## config.mk

```make
export PLATFORM = asap7
export DESIGN_NAME = aes_cipher_round_ctrl
export DESIGN_NICKNAME = d
export VERILOG_FILES = /design/src/rtl/aes_pkg.sv /design/src/rtl/aes_sbox.sv /design/src/rtl/aes_cipher_round_ctrl.sv
export SDC_FILE = /design/constraint.sdc
export NUM_CORES = 1
export LEC_CHECK = 0
export BUFFER_PORTS_ARGS = -buffer_cell BUFx2_ASAP7_75t_R
export CORE_ASPECT_RATIO = 0.75
export CORE_MARGIN = 2
export CORE_UTILIZATION = 25
export CORNER = TC
export CTS_CLUSTER_DIAMETER = 30
export DETAILED_ROUTE_END_ITERATION = 6
export PLACE_DENSITY = 0.45
export SYNTH_ARGS = -nofsm -noshare
export SYNTH_HDL_FRONTEND = slang
export SYNTH_SLANG_ARGS = --single-unit
```

## constraint.sdc

```tcl
# times in ps, capacitances in fF
create_clock -name clk -period 460 [get_ports clk]
set_clock_uncertainty 5 [all_clocks]
set_input_delay 46 -clock clk [delete_from_list [all_inputs] [get_ports clk]]
set_output_delay 46 -clock clk [all_outputs]
set_load 2 [all_outputs]
```

## src/rtl/aes_pkg.sv

```systemverilog
// Shared AES-128 types, constants and round-function helpers.
package aes_pkg;

  localparam int unsigned AES128_ROUNDS = 10;
  localparam int unsigned ROUND_W       = 4;
  localparam logic [7:0]  GF_POLY       = 8'h1B;

  // state[row][col] of bytes
  typedef logic [3:0][3:0][7:0] aes_state_t;

  typedef enum logic [2:0] {
    ST_IDLE,
    ST_KEY_WAIT,
    ST_FETCH,
    ST_APPLY,
    ST_DONE
  } aes_fsm_e;

  // Multiply by {02} in GF(2^8)
  function automatic logic [7:0] xtime(input logic [7:0] b);
    return {b[6:0], 1'b0} ^ (b[7] ? GF_POLY : 8'h00);
  endfunction

  // Row r rotates left by r
  function automatic aes_state_t shift_rows(input aes_state_t s);
    aes_state_t o;
    for (int r = 0; r < 4; r++) begin
      for (int c = 0; c < 4; c++) begin
        o[2'(r)][2'(c)] = s[2'(r)][2'(c + r)];
      end
    end
    return o;
  endfunction

  // {02,03,01,01} circulant applied to each column
  function automatic aes_state_t mix_columns(input aes_state_t s);
    aes_state_t o;
    for (int c = 0; c < 4; c++) begin
      for (int r = 0; r < 4; r++) begin
        o[2'(r)][2'(c)] = xtime(s[2'(r)][2'(c)])
                        ^ xtime(s[2'(r + 1)][2'(c)]) ^ s[2'(r + 1)][2'(c)]
                        ^ s[2'(r + 2)][2'(c)]
                        ^ s[2'(r + 3)][2'(c)];
      end
    end
    return o;
  endfunction

endpackage

```

## src/rtl/aes_sbox.sv

```systemverilog
// Combinational forward AES S-box lookup.
module aes_sbox (
  input  logic [7:0] byte_i,
  output logic [7:0] sbox_c_o
);

  localparam logic [7:0] SBOX [256] = '{
    8'h63, 8'h7c, 8'h77, 8'h7b, 8'hf2, 8'h6b, 8'h6f, 8'hc5, 8'h30, 8'h01, 8'h67, 8'h2b, 8'hfe, 8'hd7, 8'hab, 8'h76,
    8'hca, 8'h82, 8'hc9, 8'h7d, 8'hfa, 8'h59, 8'h47, 8'hf0, 8'had, 8'hd4, 8'ha2, 8'haf, 8'h9c, 8'ha4, 8'h72, 8'hc0,
    8'hb7, 8'hfd, 8'h93, 8'h26, 8'h36, 8'h3f, 8'hf7, 8'hcc, 8'h34, 8'ha5, 8'he5, 8'hf1, 8'h71, 8'hd8, 8'h31, 8'h15,
    8'h04, 8'hc7, 8'h23, 8'hc3, 8'h18, 8'h96, 8'h05, 8'h9a, 8'h07, 8'h12, 8'h80, 8'he2, 8'heb, 8'h27, 8'hb2, 8'h75,
    8'h09, 8'h83, 8'h2c, 8'h1a, 8'h1b, 8'h6e, 8'h5a, 8'ha0, 8'h52, 8'h3b, 8'hd6, 8'hb3, 8'h29, 8'he3, 8'h2f, 8'h84,
    8'h53, 8'hd1, 8'h00, 8'hed, 8'h20, 8'hfc, 8'hb1, 8'h5b, 8'h6a, 8'hcb, 8'hbe, 8'h39, 8'h4a, 8'h4c, 8'h58, 8'hcf,
    8'hd0, 8'hef, 8'haa, 8'hfb, 8'h43, 8'h4d, 8'h33, 8'h85, 8'h45, 8'hf9, 8'h02, 8'h7f, 8'h50, 8'h3c, 8'h9f, 8'ha8,
    8'h51, 8'ha3, 8'h40, 8'h8f, 8'h92, 8'h9d, 8'h38, 8'hf5, 8'hbc, 8'hb6, 8'hda, 8'h21, 8'h10, 8'hff, 8'hf3, 8'hd2,
    8'hcd, 8'h0c, 8'h13, 8'hec, 8'h5f, 8'h97, 8'h44, 8'h17, 8'hc4, 8'ha7, 8'h7e, 8'h3d, 8'h64, 8'h5d, 8'h19, 8'h73,
    8'h60, 8'h81, 8'h4f, 8'hdc, 8'h22, 8'h2a, 8'h90, 8'h88, 8'h46, 8'hee, 8'hb8, 8'h14, 8'hde, 8'h5e, 8'h0b, 8'hdb,
    8'he0, 8'h32, 8'h3a, 8'h0a, 8'h49, 8'h06, 8'h24, 8'h5c, 8'hc2, 8'hd3, 8'hac, 8'h62, 8'h91, 8'h95, 8'he4, 8'h79,
    8'he7, 8'hc8, 8'h37, 8'h6d, 8'h8d, 8'hd5, 8'h4e, 8'ha9, 8'h6c, 8'h56, 8'hf4, 8'hea, 8'h65, 8'h7a, 8'hae, 8'h08,
    8'hba, 8'h78, 8'h25, 8'h2e, 8'h1c, 8'ha6, 8'hb4, 8'hc6, 8'he8, 8'hdd, 8'h74, 8'h1f, 8'h4b, 8'hbd, 8'h8b, 8'h8a,
    8'h70, 8'h3e, 8'hb5, 8'h66, 8'h48, 8'h03, 8'hf6, 8'h0e, 8'h61, 8'h35, 8'h57, 8'hb9, 8'h86, 8'hc1, 8'h1d, 8'h9e,
    8'he1, 8'hf8, 8'h98, 8'h11, 8'h69, 8'hd9, 8'h8e, 8'h94, 8'h9b, 8'h1e, 8'h87, 8'he9, 8'hce, 8'h55, 8'h28, 8'hdf,
    8'h8c, 8'ha1, 8'h89, 8'h0d, 8'hbf, 8'he6, 8'h42, 8'h68, 8'h41, 8'h99, 8'h2d, 8'h0f, 8'hb0, 8'h54, 8'hbb, 8'h16
  };

  assign sbox_c_o = SBOX[byte_i];

endmodule

```

## src/rtl/aes_cipher_round_ctrl.sv

```systemverilog
// Iterative AES-128 encryption: one round per fetched round key.
module aes_cipher_round_ctrl
  import aes_pkg::*;
#(
  parameter int unsigned KEY_LAT = 1
) (
  input  logic               clk,
  input  logic               resetn,
  input  logic               start,
  input  aes_state_t         plaintext,
  input  logic               key_rdy,
  input  aes_state_t         round_key,
  output logic               encrypt_en,
  output logic [ROUND_W-1:0] key_sel,
  output logic               busy,
  output logic               done,
  output logic               err,
  output aes_state_t         ciphertext
);

  localparam logic [1:0]         FETCH_LAST = 2'(KEY_LAT - 1);
  localparam logic [ROUND_W-1:0] LAST_ROUND = ROUND_W'(AES128_ROUNDS);

  aes_fsm_e           state_q, state_d;
  logic [ROUND_W-1:0] round_q, round_d;
  logic [1:0]         wait_q, wait_d;
  aes_state_t         aes_q, aes_d;
  aes_state_t         ct_q, ct_d;
  logic               enc_q, enc_d;
  logic [ROUND_W-1:0] ksel_q, ksel_d;
  logic               busy_q, busy_d;
  logic               done_q, done_d;
  logic               err_q, err_d;

  aes_state_t         sb_c, sr_c, mc_c, round_c;
  logic               abort_c;

  // SubBytes: one S-box per state byte
  for (genvar gr = 0; gr < 4; gr++) begin : g_row
    for (genvar gc = 0; gc < 4; gc++) begin : g_col
      aes_sbox u_sbox (
        .byte_i   (aes_q[gr][gc]),
        .sbox_c_o (sb_c[gr][gc])
      );
    end
  end

  // Round datapath: initial AddRoundKey, full rounds, final round without MixColumns
  always_comb begin
    sr_c    = shift_rows(sb_c);
    mc_c    = mix_columns(sr_c);
    round_c = mc_c ^ round_key;
    if (round_q == '0) begin
      round_c = aes_q ^ round_key;
    end else if (round_q == LAST_ROUND) begin
      round_c = sr_c ^ round_key;
    end
  end

  // Next-state and registered-output logic
  always_comb begin
    state_d = state_q;
    round_d = round_q;
    wait_d  = wait_q;
    aes_d   = aes_q;
    ct_d    = ct_q;
    enc_d   = enc_q;
    ksel_d  = ksel_q;
    done_d  = 1'b0;
    err_d   = 1'b0;
    abort_c = ((state_q == ST_FETCH) || (state_q == ST_APPLY)) && !key_rdy;

    if (abort_c) begin
      // Expander lost its keys: drop the operation, keep the old ciphertext
      err_d   = 1'b1;
      enc_d   = 1'b0;
      ksel_d  = '0;
      state_d = ST_IDLE;
    end else begin
      case (state_q)
        ST_IDLE: begin
          if (start) begin
            aes_d   = plaintext;
            enc_d   = 1'b1;
            round_d = '0;
            state_d = ST_KEY_WAIT;
          end
        end
        ST_KEY_WAIT: begin
          if (key_rdy) begin
            ksel_d  = round_q;
            wait_d  = '0;
            state_d = ST_FETCH;
          end
        end
        ST_FETCH: begin
          if (wait_q == FETCH_LAST) begin
            state_d = ST_APPLY;
          end else begin
            wait_d = wait_q + 2'd1;
          end
        end
        ST_APPLY: begin
          aes_d = round_c;
          if (round_q == LAST_ROUND) begin
            state_d = ST_DONE;
          end else begin
            round_d = round_q + 4'd1;
            ksel_d  = round_q + 4'd1;
            wait_d  = '0;
            state_d = ST_FETCH;
          end
        end
        ST_DONE: begin
          // Dropping encrypt_en makes the expander regenerate keys next time
          ct_d    = aes_q;
          done_d  = 1'b1;
          enc_d   = 1'b0;
          ksel_d  = '0;
          state_d = ST_IDLE;
        end
        default: state_d = ST_IDLE;
      endcase
    end

    busy_d = (state_d != ST_IDLE);
  end

  // State and output registers
  always_ff @(posedge clk or negedge resetn) begin
    if (!resetn) begin
      state_q <= ST_IDLE;
      round_q <= '0;
      wait_q  <= '0;
      aes_q   <= '0;
      ct_q    <= '0;
      enc_q   <= 1'b0;
      ksel_q  <= '0;
      busy_q  <= 1'b0;
      done_q  <= 1'b0;
      err_q   <= 1'b0;
    end else begin
      state_q <= state_d;
      round_q <= round_d;
      wait_q  <= wait_d;
      aes_q   <= aes_d;
      ct_q    <= ct_d;
      enc_q   <= enc_d;
      ksel_q  <= ksel_d;
      busy_q  <= busy_d;
      done_q  <= done_d;
      err_q   <= err_d;
    end
  end

  assign encrypt_en = enc_q;
  assign key_sel    = ksel_q;
  assign busy       = busy_q;
  assign done       = done_q;
  assign err        = err_q;
  assign ciphertext = ct_q;

endmodule

```

==> flow_metrics.env, run 1 <==
export IMPL_grt_use_m4_pct=3.82
export IMPL_area_growth_pct=20.0
export IMPL_power_mw=7.25
export IMPL_drc_errors=0
export IMPL_worstMarginPinSlew_ps=243
export IMPL_multiInputGateArea_um2=234
export IMPL_grt_use_m2_pct=22.0
export IMPL_wire_per_inst_um=3.61
export IMPL_ys_types=51
export IMPL_path_clk_slew_ps=17
export IMPL_busiest_layer="M2"
export IMPL_die_area_um2=1820
export IMPL_synth_seq_area_share_pct=27.8
export IMPL_hold_class="input pin to register"
export IMPL_worstSetupPathType="register to register"
export IMPL_slew_violations=0
export IMPL_ant_nets=0
export IMPL_die_y_um=37.4
export IMPL_finalSetupViolCount=1
export IMPL_final_common_cell="BUFx2"
export IMPL_seqCellArea_um2=103
export IMPL_numCtsBuffers=19
export IMPL_wl_um=15000
export IMPL_detailed_place_hpwl_um=10900
export IMPL_yosysWarnings=1
export IMPL_insertion_delay_ps=81
export IMPL_drive_above_1_share_pct=41.9
export IMPL_fin_crit_sh_pct=100
export IMPL_drt_iter0_drc=967
export IMPL_slew_headroom_pct=24.0
export IMPL_violations="setup timing"
export IMPL_grt_pass1_wl_um=21000
export IMPL_rsz0062_at_grt="no"
export IMPL_ios=396
export IMPL_synthArstFlopShare_pct=100
export IMPL_mappedNetlistArea_um2=372
export IMPL_use_m3_pct=17.1
export IMPL_hold_viol_final=0
export IMPL_critPathRequiredTime_ps=529
export IMPL_worstPathMaxFanout=48
export IMPL_first_global_vias=30363
export IMPL_htreeDepth=1
export IMPL_start_kind="register"
export IMPL_utilization_pct=30.2
export IMPL_die_x_um=48.5
export IMPL_diodes=0
export IMPL_final_cell_mix="BUFx2, OA21x2, AO21x1"
export IMPL_ir_drop_mv=5.52
export IMPL_ys_flop_type="DFFASRHQNx1"
export IMPL_num_fill_cells=7066
export IMPL_layout_min_cycle_time_ps=461
export IMPL_grt_overflow=0
export IMPL_syn_avg_cell_area_um2=0.122
export IMPL_drv_cap=0
export IMPL_cts_root_buf="BUFx16f"
export IMPL_grt_max_degree=130
export IMPL_nets=4100
export IMPL_avgViaCountPerCell=8.67
export IMPL_start_util_pct=25.2
export IMPL_fin_ws_ps=-1.15
export IMPL_place_port_buffers=395
export IMPL_cts_sinks=273
export IMPL_synth_seq_cells=273
export IMPL_total_leakage_power_nw=337
export IMPL_place_gp_congestion=0.623
export IMPL_firstDrtPassIters=5
export IMPL_cts_tree="built"
export IMPL_outcome="complete, but fails checks"
export IMPL_fmax_ghz=2.17
export IMPL_powerDensity_nw_per_um2=16200
export IMPL_coreArea_um2=1480
export IMPL_syn_instance_count=3042
export IMPL_via_count=36073
export IMPL_setup_tns_final_ps=-1.15
export IMPL_cp_arrival_ps=530
export IMPL_cts_max_path_buffers=3
export IMPL_end_kind="register"
export IMPL_rows=123
export IMPL_grt_util_all_layers_pct=9.34
export IMPL_preCtsSetupSlack_ps=27.7
## cell usage after synthesis (3+ instances only)
library cell	count	area (um2)
AND4x1	30	3.06
AO31x2	6	1.40
XOR2x2	17	2.73
XNOR2x2	15	2.41
AOI211x1	18	3.15
BUFx3	55	4.81
AOI22x1	18	2.62
AO211x2	3	0.700
AND3x1	86	7.52
NOR2x2	5	0.729
BUFx4f	5	0.583
AND5x1	7	0.816
INVx2	8	0.467
AO222x2	12	2.10
OA222x2	6	1.05
DFFASRHQNx1	273	103
OA21x2	383	39.1
AO21x1	371	32.5
AO33x2	5	0.729
OAI22x1	6	0.875
BUFx6f	13	1.90
OA211x2	82	9.56
AOI221x1	9	1.84
MAJx2	3	0.394
OA22x2	11	1.60
OR4x1	41	4.18
AO22x1	31	4.07
OR3x1	118	10.3
OA31x2	8	1.75
OR5x1	9	1.05
NOR3x1	3	0.481
AO221x1	90	13.1
AND2x2	115	10.1
INVx1	182	7.96
AO32x1	154	18.0
XNOR2x1	7	1.22
OR2x2	44	3.85
NOR2x1	158	13.8
NAND2x1	243	21.3
AOI21x1	44	5.13
NAND2x2	3	0.437
BUFx2	262	19.1
OAI21x1	72	8.40
## path summary, 6_finish.rpt
path | to | cells after the start | start | slack, ps
worst max-delay path | aes_q[0] | 10 | aes_q[2] | -1
worst min-delay path | aes_q[105] | 3 | plaintext[105] | 4
worst max register to register | aes_q[0] | 10 | aes_q[2] | -1
worst min register to register | key_sel[0] | 1 | key_sel[0] | 52
max in group asynchronous | aes_q[41] | 4 | resetn | 283
min in group asynchronous | aes_q[21] | 3 | resetn | 10
## what timing repair did
item	CTS	global route
setup buffers	0	2
hold buffers	253	3
hold endpoints to repair	159	3
resized for setup	0	2
setup endpoints to repair	0	1
## cells by family (layout without fill, tap and decap cells)
family / Yosys count / after routing / share of synthesized area, %
flops: 273 / 273 / 27.8
xor+xnor: 40 / 40 / 1.76
buf+inv: 525 / 1063 / 9.36
fa+ha+maj: 3 / 3 / 0.106
other cells: 1 / 273 / 0.0118
simple gates: 867 / 867 / 21.1
compound gates: 1333 / 1333 / 39.9
## per-stage QoR
step	hold slack (ps)	cell area (um2)	cells
after floorplan	19.8	384	3314
after global placement	51.9	417	3870
after detailed placement	52.1	417	3870
after CTS	0.232	445	4156
after global routing	0.251	446	4160
final	4.41	446	4160
## sequential cells by signal, summed over array words and instances, names as in the netlist
register / count
aes_q: 128
ciphertext: 128
key_sel: 4
round_q: 4
state_q: 3
wait_q: 2
busy: 1
done: 1
encrypt_en: 1
err: 1
## critical path, stage by stage (launching register included)
cell and delay [ps]:
DFFASRHQNx1 71, BUFx12 40, NOR2x2 48, AND2x2 33, OA21x2 23, OR4x1 34, AO32x1 31, OR3x1 33
AO32x1 40, OR4x1 41, AND3x2 18
## power breakdown
part | internal, mW | leakage (nW) | switching (mW) | total [mW]
logic | 2.50 | 274 | 2.93 | 5.43
registers | 0.879 | 47.3 | 0.194 | 1.07
clock network | 0.453 | 15.6 | 0.299 | 0.752
## area by class of cell
cell class	count	share of cell area, %
sequential	273	23.2
multi-input combinational	2243	52.4
tie	273	2.68
tap	308	2.01
clock buffer	27	2.06
inverter	190	1.92
timing repair buffer	840	15.5
clock inverter	6	0.242
## per-layer routing
metal  routed length, um  share of wire, %  up-vias
M4                  1930                13      474
M2                  5680                38    20182
M5                   889               5.9        4
M7                     0                 0        -
M6                     5             0.033        0
M3                  6520                43     2985
M1                     -                 -    12428
No activity file was read; power rests on OpenSTA's default activity.
==> run 2, diff against run 1 <==
CORE_ASPECT_RATIO = 1.4   (was 0.75)
==> run 2 against run 1 <==
Net effect:
- critical path depth decreased by 2
- via count is 0.97% lower
- clock-buffer cell count is 1 lower
- the flow still finishes with violations (setup timing)
- core utilization is 0.61 points higher
==> flow_metrics.env, run 2 (same netlist as run 1, synthesis figures left out) <==
export IMPL_htreeDepth=1
export IMPL_wl_um=14800
export IMPL_utilization_pct=30.8
export IMPL_final_cell_mix="BUFx2, OA21x2, AO21x1"
export IMPL_grt_pass1_wl_um=20900
export IMPL_finalSetupViolCount=4
export IMPL_worstSetupPathType="register to register"
export IMPL_cts_root_buf="BUFx16f"
export IMPL_end_kind="register"
export IMPL_drt_iter0_drc=1049
export IMPL_cts_max_path_buffers=3
export IMPL_die_x_um=36.6
export IMPL_num_fill_cells=7111
export IMPL_firstDrtPassIters=4
export IMPL_place_gp_congestion=0.634
export IMPL_place_port_buffers=395
export IMPL_via_count=35722
export IMPL_area_growth_pct=22.2
export IMPL_start_kind="register"
export IMPL_nets=4164
export IMPL_cts_tree="built"
export IMPL_diodes=0
export IMPL_fmax_ghz=2.17
export IMPL_coreArea_um2=1470
export IMPL_rsz0062_at_grt="yes"
export IMPL_fin_ws_ps=-1.80
export IMPL_cp_arrival_ps=518
export IMPL_rows=168
export IMPL_grt_overflow=0
export IMPL_ios=396
export IMPL_grt_max_degree=105
export IMPL_insertion_delay_ps=84
export IMPL_violations="setup timing"
export IMPL_first_global_vias=30704
export IMPL_slew_violations=0
export IMPL_numCtsBuffers=19
export IMPL_fin_crit_sh_pct=100
export IMPL_die_area_um2=1820
export IMPL_grt_util_all_layers_pct=9.21
export IMPL_drive_above_1_share_pct=42.8
export IMPL_hold_class="input pin to register"
export IMPL_powerDensity_nw_per_um2=16000
export IMPL_worstMarginPinSlew_ps=303
export IMPL_total_leakage_power_nw=340
export IMPL_place_area_um2=420
export IMPL_holdWs_ps=8.93
export IMPL_layout_min_cycle_time_ps=462
export IMPL_drv_cap=0
export IMPL_drc_errors=0
export IMPL_avgViaCountPerCell=8.24
export IMPL_outcome="complete, but fails checks"
export IMPL_final_common_cell="BUFx2"
export IMPL_start_util_pct=25.2
export IMPL_wire_per_inst_um=3.41
export IMPL_preCtsSetupSlack_ps=38.7
export IMPL_path_clk_slew_ps=15
export IMPL_cts_sinks=273
export IMPL_die_y_um=49.6
export IMPL_critPathRequiredTime_ps=516
export IMPL_ir_drop_mv=6.05
export IMPL_hold_viol_final=0
export IMPL_ant_nets=0
export IMPL_detailed_place_hpwl_um=10600
export IMPL_finalInstanceArea_um2=455
export IMPL_slew_headroom_pct=5.23
export IMPL_worstPathMaxFanout=104
run 2: power by group:
part           internal, mW  total, mW  switching (mW)
combinational          2.56       5.47            2.91
clock                 0.458      0.753           0.295
sequential            0.879       1.07           0.192
total                  3.90       7.29            3.39
run 2: routing by layer:
layer	global-route usage, %	wire length [um]	vias up
M1	-	-	12551
M3	19.0	7160	2594
M5	2.12	539	4
M4	3.22	1760	326
M6	0.00336	0	4
M2	20.4	5330	20243
M7	0.0512	10	-
run 2: worst paths after layout:
path / startpoint / endpoint / slack, ps / depth (start not counted)
max in group asynchronous: resetn / ciphertext[101] / 290 / 4
worst max register to register: round_q[3] / aes_q[84] / -2 / 8
worst min-delay path: key_rdy / state_q[2] / 9 / 3
worst min register to register: key_sel[2] / key_sel[2] / 53 / 1
min in group asynchronous: resetn / aes_q[122] / 15 / 3
worst max-delay path: round_q[3] / aes_q[84] / -2 / 8
run 2: cell type report:
class / count / area [um2] / area share (%)
Multi-Input combinational cell: 2243 / 234 / 51.4
Tap cell: 421 / 12.3 / 2.70
Timing Repair Buffer: 904 / 74.0 / 16.3
Sequential cell: 273 / 103 / 22.8
Tie cell: 273 / 11.9 / 2.63
Clock inverter: 7 / 1.60 / 0.353
Inverter: 190 / 8.54 / 1.88
Clock buffer: 26 / 9.20 / 2.02
run 2: per-stage QoR:
step	TNS, ps	power [mW]	std cells
after floorplan	0	5.34	3314
after global placement	0	6.28	3975
after detailed placement	0	6.24	3975
after CTS	0	7.23	4337
after global routing	-3.18	7.50	4337
final	-4.51	7.29	4337
run 2: worst max-delay path, stage by stage, from the launching register on:
cell and delay (ps):
DFFASRHQNx1 62, AND4x1 69, BUFx3 48, NAND2x1 17, BUFx10 31, OA21x2 68, NOR2x1 12, AO21x1 17
BUFx2 18
run 2: repair_timing:
action / 4_1_cts / 5_1_grt
endpoints found under the hold margin: 205 / 0
setup buffers: 0 / 0
hold buffers: 329 / 0
resized for setup: 0 / 1
setup endpoints to repair: 0 / 1
==> run 3, diff against run 2 <==
clock period = 580 ps   (was 460 ps; I/O delays follow)
==> run 3 against run 2 <==
Net effect:
- the flow finishes with violations (slew limit)
- critical endpoint is now aes_q[1]
- critical path depth rose by 1
- sequential power fell by 18%
- first-iteration DRC count rose by 10%
- routed wire length fell by 1.8%
- core utilization fell by 1.9 points
- sequential cell count did not move
- power fell by 25%
- die area did not move
- worst setup slack improved by 59 ps
==> flow_metrics.env, run 3 (same netlist as run 1, synthesis figures left out) <==
export IMPL_outcome="complete, but fails checks"
export IMPL_violations="slew limit"
export IMPL_ant_nets=0
export IMPL_seqCellArea_um2=103
export IMPL_switching_share_pct=48.1
export IMPL_preCtsSetupSlack_ps=92.7
export IMPL_drv_cap=0
export IMPL_detailed_place_hpwl_um=10200
export IMPL_wire_per_inst_um=3.63
export IMPL_net_switching_power_mw=2.62
export IMPL_die_x_um=36.6
export IMPL_slew_violations=28
export IMPL_start_kind="register"
export IMPL_htreeDepth=1
export IMPL_first_global_vias=28639
export IMPL_finalSetupViolCount=0
export IMPL_die_y_um=49.6
export IMPL_start_util_pct=25.2
export IMPL_setup_tns_final_ps=0
export IMPL_place_gp_congestion=0.622
export IMPL_cts_sinks=273
export IMPL_grt_util_all_layers_pct=8.97
export IMPL_firstDrtPassIters=5
export IMPL_critPathRequiredTime_ps=633
export IMPL_avgViaCountPerCell=8.61
export IMPL_drc_errors=0
export IMPL_rsz0062_at_grt="no"
export IMPL_place_port_buffers=395
export IMPL_numCtsBuffers=18
export IMPL_total_leakage_power_nw=307
export IMPL_coreArea_um2=1470
export IMPL_ios=396
export IMPL_diodes=0
export IMPL_cts_repair_resized=0
export IMPL_insertion_delay_ps=83
export IMPL_nets=3837
export IMPL_layout_min_cycle_time_ps=523
export IMPL_fin_ws_ps=56.8
export IMPL_comb_power_share_pct=73.5
export IMPL_grt_overflow=0
export IMPL_pwr_share_clk_pct=10.5
export IMPL_drive_above_1_share_pct=37.6
export IMPL_wl_um=14500
export IMPL_end_kind="register"
export IMPL_fin_crit_sh_pct=90.2
export IMPL_grt_pass1_wl_um=20200
export IMPL_cp_arrival_ps=576
export IMPL_cts_tree="built"
export IMPL_multiInputGateArea_um2=234
export IMPL_place_area_um2=410
export IMPL_final_common_cell="BUFx2"
export IMPL_powerDensity_nw_per_um2=12800
export IMPL_final_cell_mix="BUFx2, OA21x2, AO21x1"
export IMPL_p_int_mw=2.83
export IMPL_grt_max_degree=130
export IMPL_hold_viol_final=0
export IMPL_fmax_ghz=1.91
export IMPL_path_clk_slew_ps=17
export IMPL_seqPwrFrac_pct=16.0
export IMPL_worstMarginPinSlew_ps=337
export IMPL_die_area_um2=1820
export IMPL_via_count=34522
export IMPL_worstPathMaxFanout=65
export IMPL_drt_iter0_drc=1155
export IMPL_num_fill_cells=7065
export IMPL_rows=168
export IMPL_finalInstanceArea_um2=426
export IMPL_slew_headroom_pct=-5.34
export IMPL_cts_root_buf="BUFx16f"
export IMPL_cts_max_path_buffers=3
export IMPL_worstSetupPathType="register to register"
export IMPL_hold_class="input pin to register"
export IMPL_area_growth_pct=14.6
export IMPL_ir_drop_mv=4.74
run 3: cell types whose count changed in the layout (fill, tap and decap cells not counted), sizes merged:
cell | previous run | this run
BUF | 930 | 601
run 3: final timing paths:
path / start / endpoint / slack (ps) / depth (start not counted)
min in group asynchronous: resetn / ciphertext[53] / 13 / 3
max reg2reg: aes_q[2] / aes_q[1] / 57 / 9
min: plaintext[111] / aes_q[111] / 11 / 3
max: aes_q[2] / aes_q[1] / 57 / 9
min reg2reg: key_sel[2] / key_sel[2] / 51 / 1
max in group asynchronous: resetn / aes_q[127] / 339 / 4
run 3: repair_timing:
item | CTS | global route
endpoints found under the hold margin | 158 | 0
setup buffers | 0 | 0
hold buffers | 86 | 0
run 3: cell type report:
type                    count  share of cell area [%]
repair buffers            578                    10.9
inverters                 190                    2.00
flip-flops and latches    273                    24.3
well taps                 421                    2.88
clock buffers              23                    1.99
clock inverters             7                   0.383
multi-input cells        2243                    54.8
tie cells                 273                    2.80
run 3: power by group through the flow:
stage	Sequential, mW	Clock, mW	Combinational, mW
finish	0.874	0.572	4.00
global route	0.886	0.600	4.11
CTS	0.875	0.582	3.95
detailed placement	0.886	0	3.91
global placement	0.885	0	3.94
floorplan	0.834	0	3.40
run 3: through the flow:
stage               hold WS (ps)  util, %  power [mW]  cells
finish                      11.0     28.9        5.45   4008
global route                2.71     28.9        5.60   4008
CTS                       0.0638     28.9        5.40   4008
detailed placement          52.5     27.8        4.80   3892
global placement            51.9     27.8        4.83   3892
floorplan                   31.8        -        4.24   3314
run 3: critical path, stage by stage (launching register included):
cell and delay [ps]:
DFFASRHQNx1 65, BUFx6f 34, NAND2x1 118, OA211x2 54, AOI211x1 14, AOI221x1 28, AO32x1 42, NOR3x1 20
OR3x1 33, AOI22x1 15
run 3: layer usage:
layer	track usage, %	wire (um)
M2	20.3	5400
M3	18.3	7020
M4	3.15	1660
M5	1.77	449
M6	0	4
M7	0	0
